===== src/rtl/seg7_port_display_pkg.sv =====
// Shared constants for the port display: segment codes, converter states,
// clamp limits and small helpers used by the top and the converter.
package seg7_port_display_pkg;

  // Active-low segment patterns, bit order {g,f,e,d,c,b,a}.
  localparam logic [6:0] SEG_0     = 7'h40;
  localparam logic [6:0] SEG_1     = 7'h79;
  localparam logic [6:0] SEG_2     = 7'h24;
  localparam logic [6:0] SEG_3     = 7'h30;
  localparam logic [6:0] SEG_4     = 7'h19;
  localparam logic [6:0] SEG_5     = 7'h12;
  localparam logic [6:0] SEG_6     = 7'h02;
  localparam logic [6:0] SEG_7     = 7'h78;
  localparam logic [6:0] SEG_8     = 7'h00;
  localparam logic [6:0] SEG_9     = 7'h10;
  localparam logic [6:0] SEG_BLANK = 7'h7F;

  typedef enum logic [1:0] {
    ST_LOAD  = 2'd0,
    ST_SHIFT = 2'd1,
    ST_STORE = 2'd2
  } conv_state_e;

  localparam int BIN_W = 14;
  localparam int BCD_W = 16;

  localparam logic [BIN_W-1:0] LIM_2DIG = 14'd99;
  localparam logic [BIN_W-1:0] LIM_4DIG = 14'd9999;

  function automatic logic [6:0] seg_decode(input logic [3:0] d);
    logic [6:0] s;
    case (d)
      4'd0:    s = SEG_0;
      4'd1:    s = SEG_1;
      4'd2:    s = SEG_2;
      4'd3:    s = SEG_3;
      4'd4:    s = SEG_4;
      4'd5:    s = SEG_5;
      4'd6:    s = SEG_6;
      4'd7:    s = SEG_7;
      4'd8:    s = SEG_8;
      4'd9:    s = SEG_9;
      default: s = SEG_BLANK;
    endcase
    return s;
  endfunction

  // Unsigned saturation of a 32-bit port value to a displayable limit.
  function automatic logic [BIN_W-1:0] clamp(input logic [31:0] v,
                                             input logic [BIN_W-1:0] lim);
    logic [BIN_W-1:0] r;
    if (v > {{(32-BIN_W){1'b0}}, lim}) r = lim;
    else                              r = v[BIN_W-1:0];
    return r;
  endfunction

endpackage


===== src/rtl/seg7_port_display_bin2bcd_seq.sv =====
// Sequential double-dabble converter: LOAD (1) + SHIFT (14) + STORE (1).
// start_i is level-sampled in LOAD; done_o is high for the single STORE cycle.
module bin2bcd_seq
  import seg7_port_display_pkg::*;
(
  input  logic              clock,
  input  logic              resetn,
  input  logic              start_i,
  input  logic [BIN_W-1:0]  bin_i,
  output logic              done_o,
  output logic [BCD_W-1:0]  bcd_o,
  output logic [1:0]        state_o
);

  conv_state_e        state_q, state_d;
  logic [BIN_W-1:0]   bin_q, bin_d;
  logic [BCD_W-1:0]   bcd_q, bcd_d;
  logic [3:0]         cnt_q, cnt_d;
  logic [BCD_W-1:0]   bcd_adj;
  logic [BCD_W+BIN_W-1:0] shifted;

  always_comb begin
    bcd_adj = bcd_q;
    for (int i = 0; i < BCD_W / 4; i++) begin
      if (bcd_q[4*i +: 4] >= 4'd5) bcd_adj[4*i +: 4] = bcd_q[4*i +: 4] + 4'd3;
    end
    shifted = {bcd_adj, bin_q} << 1;
  end

  always_comb begin
    state_d = state_q;
    bin_d   = bin_q;
    bcd_d   = bcd_q;
    cnt_d   = cnt_q;
    done_o  = 1'b0;
    case (state_q)
      ST_LOAD: begin
        if (start_i) begin
          bin_d   = bin_i;
          bcd_d   = '0;
          cnt_d   = 4'd0;
          state_d = ST_SHIFT;
        end
      end
      ST_SHIFT: begin
        bcd_d = shifted[BCD_W+BIN_W-1:BIN_W];
        bin_d = shifted[BIN_W-1:0];
        cnt_d = cnt_q + 4'd1;
        if (cnt_q == 4'(BIN_W - 1)) state_d = ST_STORE;
      end
      ST_STORE: begin
        done_o  = 1'b1;
        state_d = ST_LOAD;
      end
      default: state_d = ST_LOAD;
    endcase
  end

  always_ff @(posedge clock) begin
    if (!resetn) begin
      state_q <= ST_LOAD;
      bin_q   <= '0;
      bcd_q   <= '0;
      cnt_q   <= 4'd0;
    end else begin
      state_q <= state_d;
      bin_q   <= bin_d;
      bcd_q   <= bcd_d;
      cnt_q   <= cnt_d;
    end
  end

  assign bcd_o   = bcd_q;
  assign state_o = state_q;

endmodule


===== src/rtl/seg7_port_display.sv =====
// Decimal 8-digit multiplexed display of three CPU output ports.
// Ports are converted one at a time; digits are scanned by a free-running divider.
module seg7_port_display
  import seg7_port_display_pkg::*;
#(
  parameter int SCAN_DIV = 50000,
  parameter int CNT_W    = 16
) (
  input  logic        clock,
  input  logic        resetn,
  input  logic [31:0] out_port0,
  input  logic [31:0] out_port1,
  input  logic [31:0] out_port2,
  output logic [6:0]  seg,
  output logic [7:0]  an,
  output logic        dp,
  output logic        frame_done
);

  logic [1:0]        p_q, p_d;
  logic [BIN_W-1:0]  conv_in;
  logic              conv_done;
  logic [BCD_W-1:0]  conv_bcd;
  logic [1:0]        conv_state;
  logic              store_en;
  logic [3:0]        dig_q [8];
  logic              frame_done_q;

  logic [CNT_W-1:0]  div_q, div_d;
  logic [2:0]        idx_q, idx_d;
  logic              div_wrap;
  logic [7:0]        an_q;
  logic [6:0]        seg_q;

  // Port mux and clamp; the converter only samples this in LOAD.
  always_comb begin
    conv_in = '0;
    case (p_q)
      2'd0:    conv_in = clamp(out_port0, LIM_2DIG);
      2'd1:    conv_in = clamp(out_port1, LIM_2DIG);
      default: conv_in = clamp(out_port2, LIM_4DIG);
    endcase
  end

  bin2bcd_seq u_conv (
    .clock   (clock),
    .resetn  (resetn),
    .start_i (1'b1),
    .bin_i   (conv_in),
    .done_o  (conv_done),
    .bcd_o   (conv_bcd),
    .state_o (conv_state)
  );

  assign store_en = conv_done && (conv_state == ST_STORE);

  always_comb begin
    p_d = p_q;
    if (store_en) p_d = (p_q == 2'd2) ? 2'd0 : p_q + 2'd1;
  end

  always_ff @(posedge clock) begin
    if (!resetn) begin
      p_q          <= 2'd0;
      frame_done_q <= 1'b0;
      for (int i = 0; i < 8; i++) dig_q[i] <= 4'd0;
    end else begin
      p_q          <= p_d;
      frame_done_q <= store_en && (p_q == 2'd2);
      if (store_en) begin
        case (p_q)
          2'd0: begin
            dig_q[7] <= conv_bcd[7:4];
            dig_q[6] <= conv_bcd[3:0];
          end
          2'd1: begin
            dig_q[5] <= conv_bcd[7:4];
            dig_q[4] <= conv_bcd[3:0];
          end
          default: begin
            dig_q[3] <= conv_bcd[15:12];
            dig_q[2] <= conv_bcd[11:8];
            dig_q[1] <= conv_bcd[7:4];
            dig_q[0] <= conv_bcd[3:0];
          end
        endcase
      end
    end
  end

  assign div_wrap = (div_q == CNT_W'(SCAN_DIV - 1));
  assign div_d    = div_wrap ? '0 : div_q + 1'b1;
  assign idx_d    = div_wrap ? idx_q + 3'd1 : idx_q;

  always_ff @(posedge clock) begin
    if (!resetn) begin
      div_q <= '0;
      idx_q <= 3'd0;
      an_q  <= 8'hFF;
      seg_q <= SEG_BLANK;
    end else begin
      div_q <= div_d;
      idx_q <= idx_d;
      an_q  <= ~(8'b1 << idx_q);
      seg_q <= seg_decode(dig_q[idx_q]);
    end
  end

  assign seg        = seg_q;
  assign an         = an_q;
  assign dp         = 1'b1;
  assign frame_done = frame_done_q;

endmodule

===== config.mk =====
export PLATFORM = asap7
export DESIGN_NAME = seg7_port_display
export DESIGN_NICKNAME = d
export VERILOG_FILES = /design/src/rtl/seg7_port_display_pkg.sv /design/src/rtl/seg7_port_display_bin2bcd_seq.sv /design/src/rtl/seg7_port_display.sv
export SDC_FILE = /design/constraint.sdc
export NUM_CORES = 1
export LEC_CHECK = 0
export BUFFER_PORTS_ARGS = -buffer_cell BUFx3_ASAP7_75t_R
export CAP_MARGIN = 0
export CORE_MARGIN = 2
export CORE_UTILIZATION = 45
export CORNER = BC
export DETAILED_ROUTE_END_ITERATION = 10
export PLACE_DENSITY_LB_ADDON = 0.08
export SLEW_MARGIN = 30
export SYNTH_ARGS = -nofsm -noshare
export SYNTH_HDL_FRONTEND = slang
export SYNTH_SLANG_ARGS = --single-unit

===== constraint.sdc =====
# times in ps, capacitances in fF
create_clock -name clock -period 720 [get_ports clock]
set_input_delay 108 -clock clock [delete_from_list [all_inputs] [get_ports clock]]
set_output_delay 108 -clock clock [all_outputs]
set_load 2 [all_outputs]

==> impl_metrics.xml, run 1 <==
<?xml version="1.0" encoding="UTF-8"?>
<metrics>
  <group name="clocking">
    <metric name="clock_tree.htree_level_count" unit="">3</metric>
    <metric name="cts_buffer_depth" unit="">2</metric>
    <metric name="post_cts_resized" unit="">0</metric>
    <metric name="insertion_delay" unit="ps">52</metric>
    <metric name="cts_hold_buffers" unit="">0</metric>
    <metric name="numCtsBuffers" unit="">9</metric>
    <metric name="cts.sinks" unit="">108</metric>
    <metric name="clock_tree.root_cell" unit="">BUFx4_ASAP7_75t_R</metric>
    <metric name="postCtsSetupBuffers" unit="">0</metric>
    <metric name="clk_pin_slew" unit="ps">23</metric>
    <metric name="tritoncts_clock_tree" unit="">built</metric>
  </group>
  <group name="routing">
    <metric name="drt_wl_total" unit="mm">1.68</metric>
    <metric name="routedWlPerCell" unit="um">2.11</metric>
    <metric name="drt-pass1-iter-count" unit="">5</metric>
    <metric name="drc" unit="">0</metric>
    <metric name="ant_nets" unit="">0</metric>
    <metric name="drtIter0Drc" unit="">161</metric>
    <metric name="avgViaCountPerCell" unit="">7.24</metric>
    <metric name="dr_total_vias" unit="">5778</metric>
  </group>
  <group name="status">
    <metric name="outcome" unit="">finished clean</metric>
  </group>
  <group name="floorplan">
    <metric name="initial_utilization" unit="">0.460</metric>
    <metric name="dieArea" unit="sq um">295</metric>
    <metric name="floorplan.rows" unit="">48</metric>
    <metric name="chip_width" unit="um">17.2</metric>
    <metric name="placeableCoreArea" unit="sq um">170</metric>
    <metric name="boundaryPins" unit="">115</metric>
    <metric name="die-height" unit="um">17.2</metric>
  </group>
  <group name="layout">
    <metric name="fillerInstances" unit="">921</metric>
    <metric name="layout-drive-gt1-share" unit="">0.316</metric>
    <metric name="antenna-diode-count" unit="">0</metric>
    <metric name="layout.cells.most_common" unit="">BUFx3_ASAP7_75t_R</metric>
    <metric name="final_nets" unit="">795</metric>
    <metric name="area_delta_synth_final" unit="%">15.7</metric>
    <metric name="most-common-layout-cells" unit="">113 x BUFx3_ASAP7_75t_R, 108 x DFFHQNx1_ASAP7_75t_R, 66 x INVx1_ASAP7_75t_R, 55 x OR3x1_ASAP7_75t_R, 49 x NAND2x1_ASAP7_75t_R</metric>
  </group>
  <group name="setup_path">
    <metric name="timing.setup.critical_path_class" unit="">flip-flop to flip-flop</metric>
    <metric name="cp_data_arrival_time" unit="ps">391</metric>
    <metric name="crit_required" unit="ps">757</metric>
    <metric name="crit_path_end_kind" unit="">flip-flop</metric>
    <metric name="timing.critical_path.fanout_max" unit="">27</metric>
    <metric name="number_of_cells_traversed_by_the_worst_register_to_register_path" unit="">4</metric>
    <metric name="start_kind" unit="">flip-flop</metric>
  </group>
  <group name="placement">
    <metric name="routabilityCongestion" unit="">0.590</metric>
    <metric name="post-dp-hpwl" unit="mm">1.31</metric>
    <metric name="numPortBuffers" unit="">113</metric>
  </group>
  <group name="synthesis">
    <metric name="netlist.top_cell.by_area" unit="">DFFHQNx1_ASAP7_75t_R</metric>
    <metric name="netlist_area" unit="sq um">78.2</metric>
    <metric name="netlist_instances" unit="">614</metric>
    <metric name="syn_avg_cell_area" unit="sq um">0.127</metric>
    <metric name="synth_seq_cells" unit="">108</metric>
    <metric name="synth.lib_cells_used.distinct" unit="">30</metric>
    <metric name="synthDominantCellAreaShare" unit="">0.403</metric>
    <metric name="cell_types_with_the_largest_area_share_after_synthesis" unit="">DFFHQNx1_ASAP7_75t_R 40%, OR3x1_ASAP7_75t_R 6.2%, NAND2x1_ASAP7_75t_R 5.5%</metric>
    <metric name="sequential_fraction_of_the_synthesis_area" unit="">0.403</metric>
    <metric name="syn_nets" unit="">712</metric>
    <metric name="synth_warnings" unit="">1</metric>
  </group>
  <group name="sta">
    <metric name="final_hold_viol_count" unit="">0</metric>
    <metric name="layout_min_cycle_time" unit="ps">354</metric>
    <metric name="min_period_over_period" unit="">0.491</metric>
    <metric name="hold-worst-slack" unit="ps">36.5</metric>
    <metric name="report.final.setup_viol" unit="">0</metric>
    <metric name="slew-limit-headroom" unit="">0.387</metric>
    <metric name="fin_skew" unit="ps">5.19</metric>
    <metric name="grt_setup_unrepaired" unit="">false</metric>
    <metric name="drv_slew" unit="">0</metric>
    <metric name="clock.fmax" unit="MHz">2830</metric>
    <metric name="fin_setup_tns" unit="ps">0</metric>
    <metric name="worst_slew_pin_slew" unit="ps">196</metric>
  </group>
  <group name="power_and_ir_drop">
    <metric name="max-vdd-ir-drop" unit="mV">1.36</metric>
    <metric name="leakagePower" unit="nW">57.3</metric>
    <metric name="power.density" unit="mW/mm^2">4630</metric>
  </group>
  <group name="job">
    <metric name="maxCapViolations" unit="">0</metric>
  </group>
  <group name="global_route">
    <metric name="gr-total-overflow" unit="">0</metric>
    <metric name="first_global_vias" unit="">5503</metric>
    <metric name="grt_start_max_net_pins" unit="">52</metric>
    <metric name="global_route.usage.total" unit="">0.0684</metric>
    <metric name="wire_length_of_the_first_global_routing_pass" unit="mm">2.69</metric>
  </group>
  <group name="worst_hold_path">
    <metric name="worst_hold_path.num_cells" unit="">1</metric>
    <metric name="holdCritPathClass" unit="">flip-flop to flip-flop</metric>
  </group>
</metrics>
==> critical path, stage by stage (launching register included) <==
cell,delay (ps)
DFFHQNx1_ASAP7_75t_R,101
INVx1_ASAP7_75t_R,95
AND3x1_ASAP7_75t_R,48
NAND2x1_ASAP7_75t_R,59
OAI22x1_ASAP7_75t_R,23
==> flip-flops by register name (all words and copies together) (netlist names), named ones only <==
| register | cells |
|---|---|
| dig_q | 32 |
| u_conv.state_o | 2 |
| an | 8 |
| seg | 7 |
| u_conv.bin_q | 14 |
| div_q | 16 |
| idx_q | 3 |
| frame_done | 1 |
| u_conv.cnt_q | 4 |
| u_conv.bcd_o | 16 |
| p_q | 2 |
==> per-stage QoR <==
stage / cell area [sq um] / total power [mW] / setup WS (ps) / cells / util
floorplan: 78.2 / 0.252 / 454 / 614 / -
global placement: 87.9 / 0.270 / 376 / 782 / 0.517
detailed placement: 87.9 / 0.270 / 374 / 782 / 0.517
CTS: 90.5 / 0.420 / 370 / 798 / 0.532
global route: 90.5 / 0.428 / 353 / 798 / 0.532
finish: 90.5 / 0.419 / 366 / 798 / 0.532
==> synthesized netlist by cell type (all sizes together) <==
cell,instances
AOI211,1
INV,66
AO21,36
OA211,25
XOR2,4
OA21,28
OR3,55
OR2,10
AND4,7
OAI22,24
XNOR2,5
BUF,41
AO32,10
AND2,20
AO221,8
NOR3,1
OR4,23
AND3,39
NOR2,13
NAND3,1
NAND2,49
DFFHQN,108
AO31,1
TIEHI,1
AOI21,1
OAI21,27
AO22,2
OR5,7
AOI22,1
==> routing by layer <==
metal / vias to the layer above / track usage / wire length, um
M1: 2333 / - / -
M2: 3061 / 0.140 / 653
M3: 314 / 0.130 / 762
M4: 70 / 0.0435 / 205
M5: 0 / 0.0217 / 63
M6: 0 / 0 / 0
M7: - / 0 / 0
==> layout make-up <==
class                   count  area (sq um)  share of cell area
clock buffers              14          2.13              0.0235
clock inverters             2         0.423             0.00467
inverters                  66          2.89              0.0319
multi-input cells         398          40.8               0.451
flip-flops and latches    108          31.5               0.348
well taps                  96          2.80              0.0309
tie cells                   1        0.0437            0.000483
repair buffers            113          9.89               0.109
==> cell families (layout without fill, tap and decap cells) <==
family | count (synthesis) | after routing | synth area share
XOR/XNOR | 9 | 9 | 0.0185
AND/OR/NAND/NOR | 225 | 225 | 0.262
buffers and inverters | 107 | 195 | 0.0751
AO/OA/AOI/OAI | 164 | 164 | 0.241
other | 1 | 1 | 0.000559
flip-flops | 108 | 108 | 0.403
==> where the power goes <==
group / total, mW / internal (mW) / switching (mW)
combinational: 0.0328 / 0.0205 / 0.0123
clock: 0.157 / 0.0808 / 0.0766
sequential: 0.228 / 0.226 / 0.00253
==> worst paths after layout <==
path | startpoint | slack [ps] | end
max reg2reg | u_conv.state_o[1] | 366 | dig_q[3][3]
min | dig_q[1][2] | 37 | dig_q[1][2]
min reg2reg | dig_q[1][2] | 37 | dig_q[1][2]
max | u_conv.state_o[1] | 366 | dig_q[3][3]
Power figures use the tool's default switching activity.
==> run 2: changes to the inputs <==
- clock period: 720 -> 350 ps (I/O delays scaled with it)
==> run 2 against run 1 <==
Power is 99% higher. Combinational power is 110% higher. Via count is 1.6% lower. Wire length is 1.1% lower. Final area is 0.55% higher. Sequential power is 110% higher. Hold slack worse by 19 ps. Non-clock buffer count is 6 higher. Global-route usage is 0.095 points lower. Register-to-register slack worse by 270 ps. First-iteration DRC count is 55% higher. Largest power group unchanged.
==> impl_metrics.xml, run 2 (synthesis results as in run 1) <==
<?xml version="1.0" encoding="UTF-8"?>
<metrics>
  <group name="sta">
    <metric name="clock.fmax" unit="MHz">4010</metric>
    <metric name="fin_setup_tns" unit="ps">0</metric>
    <metric name="worst_slew_pin_slew" unit="ps">167</metric>
    <metric name="slew-limit-headroom" unit="">0.479</metric>
    <metric name="fin_skew" unit="ps">4.45</metric>
    <metric name="final_hold_viol_count" unit="">0</metric>
    <metric name="drv_slew" unit="">0</metric>
    <metric name="min_period_over_period" unit="">0.713</metric>
    <metric name="hold-worst-slack" unit="ps">17.1</metric>
    <metric name="report.final.setup_viol" unit="">0</metric>
    <metric name="layout_min_cycle_time" unit="ps">250</metric>
    <metric name="grt_setup_unrepaired" unit="">false</metric>
  </group>
  <group name="setup_path">
    <metric name="cp_data_arrival_time" unit="ps">293</metric>
    <metric name="timing.critical_path.fanout_max" unit="">18</metric>
    <metric name="timing.setup.critical_path_class" unit="">flip-flop to flip-flop</metric>
    <metric name="start_kind" unit="">flip-flop</metric>
    <metric name="crit_path_end_kind" unit="">flip-flop</metric>
    <metric name="crit_required" unit="ps">394</metric>
  </group>
  <group name="global_route">
    <metric name="first_global_vias" unit="">5364</metric>
    <metric name="gr-total-overflow" unit="">0</metric>
    <metric name="wire_length_of_the_first_global_routing_pass" unit="mm">2.66</metric>
    <metric name="global_route.usage.total" unit="">0.0675</metric>
    <metric name="grt_start_max_net_pins" unit="">45</metric>
  </group>
  <group name="clocking">
    <metric name="cts.sinks" unit="">108</metric>
    <metric name="clock_tree.root_cell" unit="">BUFx4_ASAP7_75t_R</metric>
    <metric name="clk_pin_slew" unit="ps">25</metric>
    <metric name="insertion_delay" unit="ps">52</metric>
    <metric name="postCtsSetupBuffers" unit="">0</metric>
    <metric name="clock_tree.htree_level_count" unit="">3</metric>
    <metric name="tritoncts_clock_tree" unit="">built</metric>
    <metric name="post_cts_resized" unit="">0</metric>
    <metric name="numCtsBuffers" unit="">9</metric>
    <metric name="cts_buffer_depth" unit="">2</metric>
    <metric name="cts_hold_buffers" unit="">0</metric>
  </group>
  <group name="floorplan">
    <metric name="dieArea" unit="sq um">295</metric>
    <metric name="chip_width" unit="um">17.2</metric>
    <metric name="floorplan.rows" unit="">48</metric>
    <metric name="initial_utilization" unit="">0.460</metric>
    <metric name="die-height" unit="um">17.2</metric>
    <metric name="boundaryPins" unit="">115</metric>
    <metric name="placeableCoreArea" unit="sq um">170</metric>
  </group>
  <group name="worst_hold_path">
    <metric name="holdCritPathClass" unit="">input pin to flip-flop</metric>
  </group>
  <group name="routing">
    <metric name="drc" unit="">0</metric>
    <metric name="dr_total_vias" unit="">5684</metric>
    <metric name="drtIter0Drc" unit="">250</metric>
    <metric name="drt_wl_total" unit="mm">1.66</metric>
    <metric name="avgViaCountPerCell" unit="">7.07</metric>
    <metric name="ant_nets" unit="">0</metric>
    <metric name="drt-pass1-iter-count" unit="">4</metric>
    <metric name="routedWlPerCell" unit="um">2.07</metric>
  </group>
  <group name="layout">
    <metric name="largest_register_ffs" unit="">32</metric>
    <metric name="layout-drive-gt1-share" unit="">0.322</metric>
    <metric name="final_nets" unit="">801</metric>
    <metric name="final_core_utilization" unit="">0.535</metric>
    <metric name="most-common-layout-cells" unit="">118 x BUFx3_ASAP7_75t_R, 108 x DFFHQNx1_ASAP7_75t_R, 66 x INVx1_ASAP7_75t_R, 55 x OR3x1_ASAP7_75t_R, 49 x NAND2x1_ASAP7_75t_R</metric>
    <metric name="antenna-diode-count" unit="">0</metric>
    <metric name="layout.cells.most_common" unit="">BUFx3_ASAP7_75t_R</metric>
    <metric name="area_delta_synth_final" unit="%">16.3</metric>
    <metric name="layout.cells.non_filler" unit="">804</metric>
    <metric name="regMostFlops" unit="">dig_q</metric>
  </group>
  <group name="placement">
    <metric name="post-dp-hpwl" unit="mm">1.27</metric>
    <metric name="numPortBuffers" unit="">113</metric>
    <metric name="place_inst" unit="">788</metric>
    <metric name="routabilityCongestion" unit="">0.573</metric>
  </group>
  <group name="job">
    <metric name="maxCapViolations" unit="">0</metric>
  </group>
  <group name="status">
    <metric name="outcome" unit="">finished clean</metric>
  </group>
  <group name="power_and_ir_drop">
    <metric name="power.density" unit="mW/mm^2">9170</metric>
    <metric name="max-vdd-ir-drop" unit="mV">2.93</metric>
    <metric name="leakagePower" unit="nW">57.7</metric>
  </group>
</metrics>
[run 2: cell count changes in the layout (fill, tap and decap cells not counted), sizes merged]
cell and delta:
BUF +3, INV +2, CKINVDC +1
[run 2: routing by layer]
layer | global-route usage | wire length (um) | up-vias
M2 | 0.140 | 647 | 3000
M4 | 0.0476 | 211 | 55
M1 | - | - | 2345
M7 | 0 | 0 | -
M3 | 0.127 | 749 | 284
M6 | 0 | 0 | 0
M5 | 0.0171 | 56 | 0
[run 2: layout make-up]
| type | count | area [sq um] |
|---|---|---|
| tie cells | 1 | 0.0437 |
| repair buffers | 119 | 10.5 |
| multi-input cells | 398 | 40.8 |
| clock inverters | 5 | 1.04 |
| clock buffers | 11 | 1.43 |
| fillers | 892 | 79.1 |
| inverters | 66 | 2.89 |
| flip-flops and latches | 108 | 31.5 |
| well taps | 96 | 2.80 |
[run 2: path summary, 6_finish.rpt]
check	from	endpoint	slack (ps)	depth (start not counted)
setup / recovery	flip-flop	seg[0]	100	7
hold / removal	resetn	p_q[0]	17	2
hold reg to reg	dig_q[3][3]	dig_q[3][3]	37	1
setup reg to reg	flip-flop	seg[0]	100	7
[run 2: through the flow]
stage          setup slack [ps]  power, mW  instance area [sq um]
2_1_floorplan               114      0.519                   78.2
3_3_place_gp                102      0.556                   88.5
3_5_place_dp               99.6      0.557                   88.5
4_1_cts                     101      0.840                   91.0
5_1_grt                    92.5      0.855                   91.0
6_report                    100      0.834                   91.0
[run 2: critical path: stages, from the launching register on]
cell and delay (ps):
DFFHQNx1_ASAP7_75t_R 77, BUFx6f_ASAP7_75t_R 31, NAND2x1_ASAP7_75t_R 7, OA211x2_ASAP7_75t_R 27, OR3x1_ASAP7_75t_R 22, NAND2x1_ASAP7_75t_R 29
AO221x1_ASAP7_75t_R 29, AO31x2_ASAP7_75t_R 16
[run 2: report_power, final]
group          internal [mW]  switching [mW]
logic                 0.0426          0.0272
clock network          0.119           0.177
registers              0.465         0.00352
total                  0.626           0.208
==> run 3: changes to the inputs <==
- ABC_AREA: default -> 1
- clock period: 350 -> 220 ps (I/O delays scaled with it)
==> run 3 against run 2 <==
Sequential share of layout area is 2.9 points lower. Sequential power is 59% higher. Clock power is 72% higher. Fmax is 18% higher. Combinational power is 98% higher. Global-route usage is 0.12 points lower. Core utilization is 0.60 points higher. Critical path depth is 2 higher. Clock skew is 0.11 ps higher. Critical path type unchanged. Critical endpoint is now seg[1]. Highest routed layer unchanged.
==> impl_metrics.xml, run 3 <==
<?xml version="1.0" encoding="UTF-8"?>
<metrics>
  <group name="status">
    <metric name="outcome" unit="">finished clean</metric>
  </group>
  <group name="layout">
    <metric name="layout.cells.non_filler" unit="">922</metric>
    <metric name="final_core_utilization" unit="">0.541</metric>
    <metric name="fillerInstances" unit="">966</metric>
    <metric name="largest_register_ffs" unit="">32</metric>
    <metric name="regMostFlops" unit="">dig_q</metric>
    <metric name="final_nets" unit="">915</metric>
    <metric name="antenna-diode-count" unit="">0</metric>
    <metric name="most-common-layout-cells" unit="">132 x INVx1_ASAP7_75t_R, 131 x BUFx3_ASAP7_75t_R, 108 x DFFHQNx1_ASAP7_75t_R, 83 x NOR2x1_ASAP7_75t_R, 61 x NAND2x1_ASAP7_75t_R</metric>
    <metric name="layout-drive-gt1-share" unit="">0.242</metric>
    <metric name="layout.cells.most_common" unit="">INVx1_ASAP7_75t_R</metric>
    <metric name="finish.instance_area" unit="sq um">99.4</metric>
    <metric name="area_delta_synth_final" unit="%">17.7</metric>
  </group>
  <group name="clocking">
    <metric name="numCtsBuffers" unit="">9</metric>
    <metric name="cts_hold_buffers" unit="">0</metric>
    <metric name="insertion_delay" unit="ps">51</metric>
    <metric name="postCtsSetupBuffers" unit="">0</metric>
    <metric name="tritoncts_clock_tree" unit="">built</metric>
    <metric name="clock_tree.htree_level_count" unit="">3</metric>
    <metric name="cts_buffer_depth" unit="">2</metric>
    <metric name="clk_pin_slew" unit="ps">24</metric>
    <metric name="clock_tree.root_cell" unit="">BUFx4_ASAP7_75t_R</metric>
    <metric name="post_cts_resized" unit="">0</metric>
    <metric name="cts.sinks" unit="">108</metric>
  </group>
  <group name="sta">
    <metric name="final_hold_viol_count" unit="">0</metric>
    <metric name="clock.fmax" unit="MHz">4730</metric>
    <metric name="report.final.setup_viol" unit="">0</metric>
    <metric name="fin_skew" unit="ps">4.56</metric>
    <metric name="worst_slew_pin_slew" unit="ps">76.5</metric>
    <metric name="finalWorstSetupSlack" unit="ps">8.52</metric>
    <metric name="layout_min_cycle_time" unit="ps">211</metric>
    <metric name="drv_slew" unit="">0</metric>
    <metric name="fin_setup_tns" unit="ps">0</metric>
    <metric name="slew-limit-headroom" unit="">0.761</metric>
    <metric name="grt_setup_unrepaired" unit="">false</metric>
    <metric name="min_period_over_period" unit="">0.961</metric>
  </group>
  <group name="synthesis">
    <metric name="syn_nets" unit="">795</metric>
    <metric name="netlist_instances" unit="">697</metric>
    <metric name="ys.flop_type" unit="">DFFHQNx1_ASAP7_75t_R</metric>
    <metric name="synth_seq_cells" unit="">108</metric>
    <metric name="postSynth.asyncResetShare" unit="">0</metric>
    <metric name="sequential_fraction_of_the_synthesis_area" unit="">0.373</metric>
    <metric name="post_synth_most_frequent_cells" unit="">132 x INVx1_ASAP7_75t_R, 108 x DFFHQNx1_ASAP7_75t_R, 83 x NOR2x1_ASAP7_75t_R</metric>
    <metric name="synth_most_common_cell" unit="">INVx1_ASAP7_75t_R</metric>
    <metric name="synthDominantCellAreaShare" unit="">0.373</metric>
    <metric name="netlist.top_cell.by_area" unit="">DFFHQNx1_ASAP7_75t_R</metric>
    <metric name="synth_compound_gate_area_share" unit="">0.237</metric>
    <metric name="yosys.area_share.simple" unit="">0.282</metric>
    <metric name="cell_types_with_the_largest_area_share_after_synthesis" unit="">DFFHQNx1_ASAP7_75t_R 37%, NOR2x1_ASAP7_75t_R 8.6%, INVx1_ASAP7_75t_R 6.8%</metric>
    <metric name="synth_warnings" unit="">1</metric>
    <metric name="syn_avg_cell_area" unit="sq um">0.121</metric>
    <metric name="synth.lib_cells_used.distinct" unit="">30</metric>
    <metric name="synthAdderAreaFrac" unit="">0</metric>
    <metric name="netlist_area" unit="sq um">84.4</metric>
    <metric name="largest_family_of_logic_cells_by_synthesized_area" unit="">simple AND/OR/NAND/NOR gates</metric>
    <metric name="parity_gate_share_of_the_synthesized_area_counting_xor_and_xnor_cells" unit="">0.0133</metric>
  </group>
  <group name="routing">
    <metric name="ant_nets" unit="">0</metric>
    <metric name="drtIter0Drc" unit="">94</metric>
    <metric name="dr_total_vias" unit="">5990</metric>
    <metric name="routedWlPerCell" unit="um">1.87</metric>
    <metric name="drc" unit="">0</metric>
    <metric name="avgViaCountPerCell" unit="">6.50</metric>
    <metric name="drt-pass1-iter-count" unit="">4</metric>
    <metric name="drt_wl_total" unit="mm">1.73</metric>
  </group>
  <group name="floorplan">
    <metric name="placeableCoreArea" unit="sq um">184</metric>
    <metric name="dieArea" unit="sq um">313</metric>
    <metric name="chip_width" unit="um">17.7</metric>
    <metric name="floorplan.rows" unit="">50</metric>
    <metric name="boundaryPins" unit="">115</metric>
    <metric name="die-height" unit="um">17.7</metric>
    <metric name="initial_utilization" unit="">0.460</metric>
  </group>
  <group name="power_and_ir_drop">
    <metric name="power.density" unit="mW/mm^2">14000</metric>
    <metric name="leakagePower" unit="nW">62.8</metric>
    <metric name="max-vdd-ir-drop" unit="mV">5.02</metric>
    <metric name="netSwitchingFraction" unit="">0.242</metric>
    <metric name="flop_pwr_share" unit="">0.534</metric>
    <metric name="clkPwrFrac" unit="">0.367</metric>
    <metric name="switchingPower" unit="mW">0.337</metric>
    <metric name="cell_internal_power" unit="mW">1.05</metric>
    <metric name="pwr-share-comb" unit="">0.099</metric>
  </group>
  <group name="setup_path">
    <metric name="cp_data_arrival_time" unit="ps">253</metric>
    <metric name="worst_path_largest_cell_delay" unit="ps">48</metric>
    <metric name="worstPathCellList" unit="">BUFx3 &gt; AO21x1 &gt; AO21x1 &gt; AOI21x1 &gt; NOR2x2 &gt; BUFx3 &gt; AND2x2 &gt; OR2x2 &gt; OAI21x1</metric>
    <metric name="crit_required" unit="ps">262</metric>
    <metric name="worst_path_dominant_cell_family" unit="">compound AO/OA/AOI/OAI gates</metric>
    <metric name="start_kind" unit="">flip-flop</metric>
    <metric name="timing.critical_path.fanout_max" unit="">16</metric>
    <metric name="crit_path_end_kind" unit="">flip-flop</metric>
    <metric name="slowest_stage" unit="">DFFHQNx1_ASAP7_75t_R</metric>
    <metric name="critical_path.n_buffers_inverters" unit="">2</metric>
    <metric name="timing.setup.critical_path_class" unit="">flip-flop to flip-flop</metric>
  </group>
  <group name="global_route">
    <metric name="global_route.usage.total" unit="">0.0662</metric>
    <metric name="wire_length_of_the_first_global_routing_pass" unit="mm">2.80</metric>
    <metric name="gr-total-overflow" unit="">0</metric>
    <metric name="first_global_vias" unit="">5816</metric>
    <metric name="grt_start_max_net_pins" unit="">22</metric>
  </group>
  <group name="placement">
    <metric name="place_inst" unit="">905</metric>
    <metric name="numPortBuffers" unit="">113</metric>
    <metric name="place_worst_setup_slack" unit="ps">9.63</metric>
    <metric name="detailed_place.area" unit="sq um">96.9</metric>
    <metric name="post-dp-hpwl" unit="mm">1.45</metric>
    <metric name="routabilityCongestion" unit="">0.539</metric>
  </group>
  <group name="worst_hold_path">
    <metric name="holdCritPathClass" unit="">input pin to flip-flop</metric>
  </group>
  <group name="job">
    <metric name="maxCapViolations" unit="">0</metric>
  </group>
</metrics>
run 3: area by class of cell:
cell class,instances,area (sq um),share of cell area
multi-input combinational,429,44.9,0.452
sequential,108,31.5,0.317
timing repair buffer,132,11.6,0.117
inverter,136,6.07,0.0610
tap,100,2.92,0.0293
clock buffer,12,1.91,0.0192
clock inverter,4,0.408,0.00411
tie,1,0.0437,0.000440
run 3: logic make-up (layout without fill, tap and decap cells):
group                  count (synthesis)  count (layout)
AO/OA/AOI/OAI                        179             179
XOR/XNOR                               7               7
buffers and inverters                159             284
flip-flops                           108             108
other                                  1               1
AND/OR/NAND/NOR                      243             243
run 3: worst min-delay path: stages:
cell and delay [ps]:
BUFx3_ASAP7_75t_R 11, AND3x1_ASAP7_75t_R 10, AO21x1_ASAP7_75t_R 14
run 3: final timing paths:
path                                    start          endpoint  slack, ps  cells after the start
worst max-delay path                flip-flop            seg[1]          9                      9
worst max register to register      flip-flop            seg[1]          9                      9
worst min register to register    dig_q[7][2]       dig_q[7][2]         45                      2
worst min-delay path            out_port2[11]  u_conv.bin_q[11]          4                      3
run 3: power by group through the flow:
| stage | clock network, mW | registers [mW] | logic [mW] |
|---|---|---|---|
| floorplan | 0 | 0.773 | 0.0649 |
| global placement | 0 | 0.774 | 0.137 |
| finish | 0.510 | 0.744 | 0.138 |
| global route | 0.537 | 0.744 | 0.145 |
| CTS | 0.518 | 0.744 | 0.139 |
| detailed placement | 0 | 0.774 | 0.138 |
run 3: routing by layer:
metal  track usage  vias to the layer above  routed length (um)
M7               0                        -                   0
M6               0                        0                   0
M5          0.0224                        0                  63
M4          0.0407                       61                 212
M3           0.127                      277                 791
M2           0.135                     3123                 660
M1               -                     2529                   -
run 3: per-stage QoR:
stage               power, mW  hold WS (ps)
floorplan               0.837          42.4
global placement        0.911          44.0
detailed placement      0.912          44.3
CTS                      1.40          3.18
global route             1.43          2.15
finish                   1.39          4.12
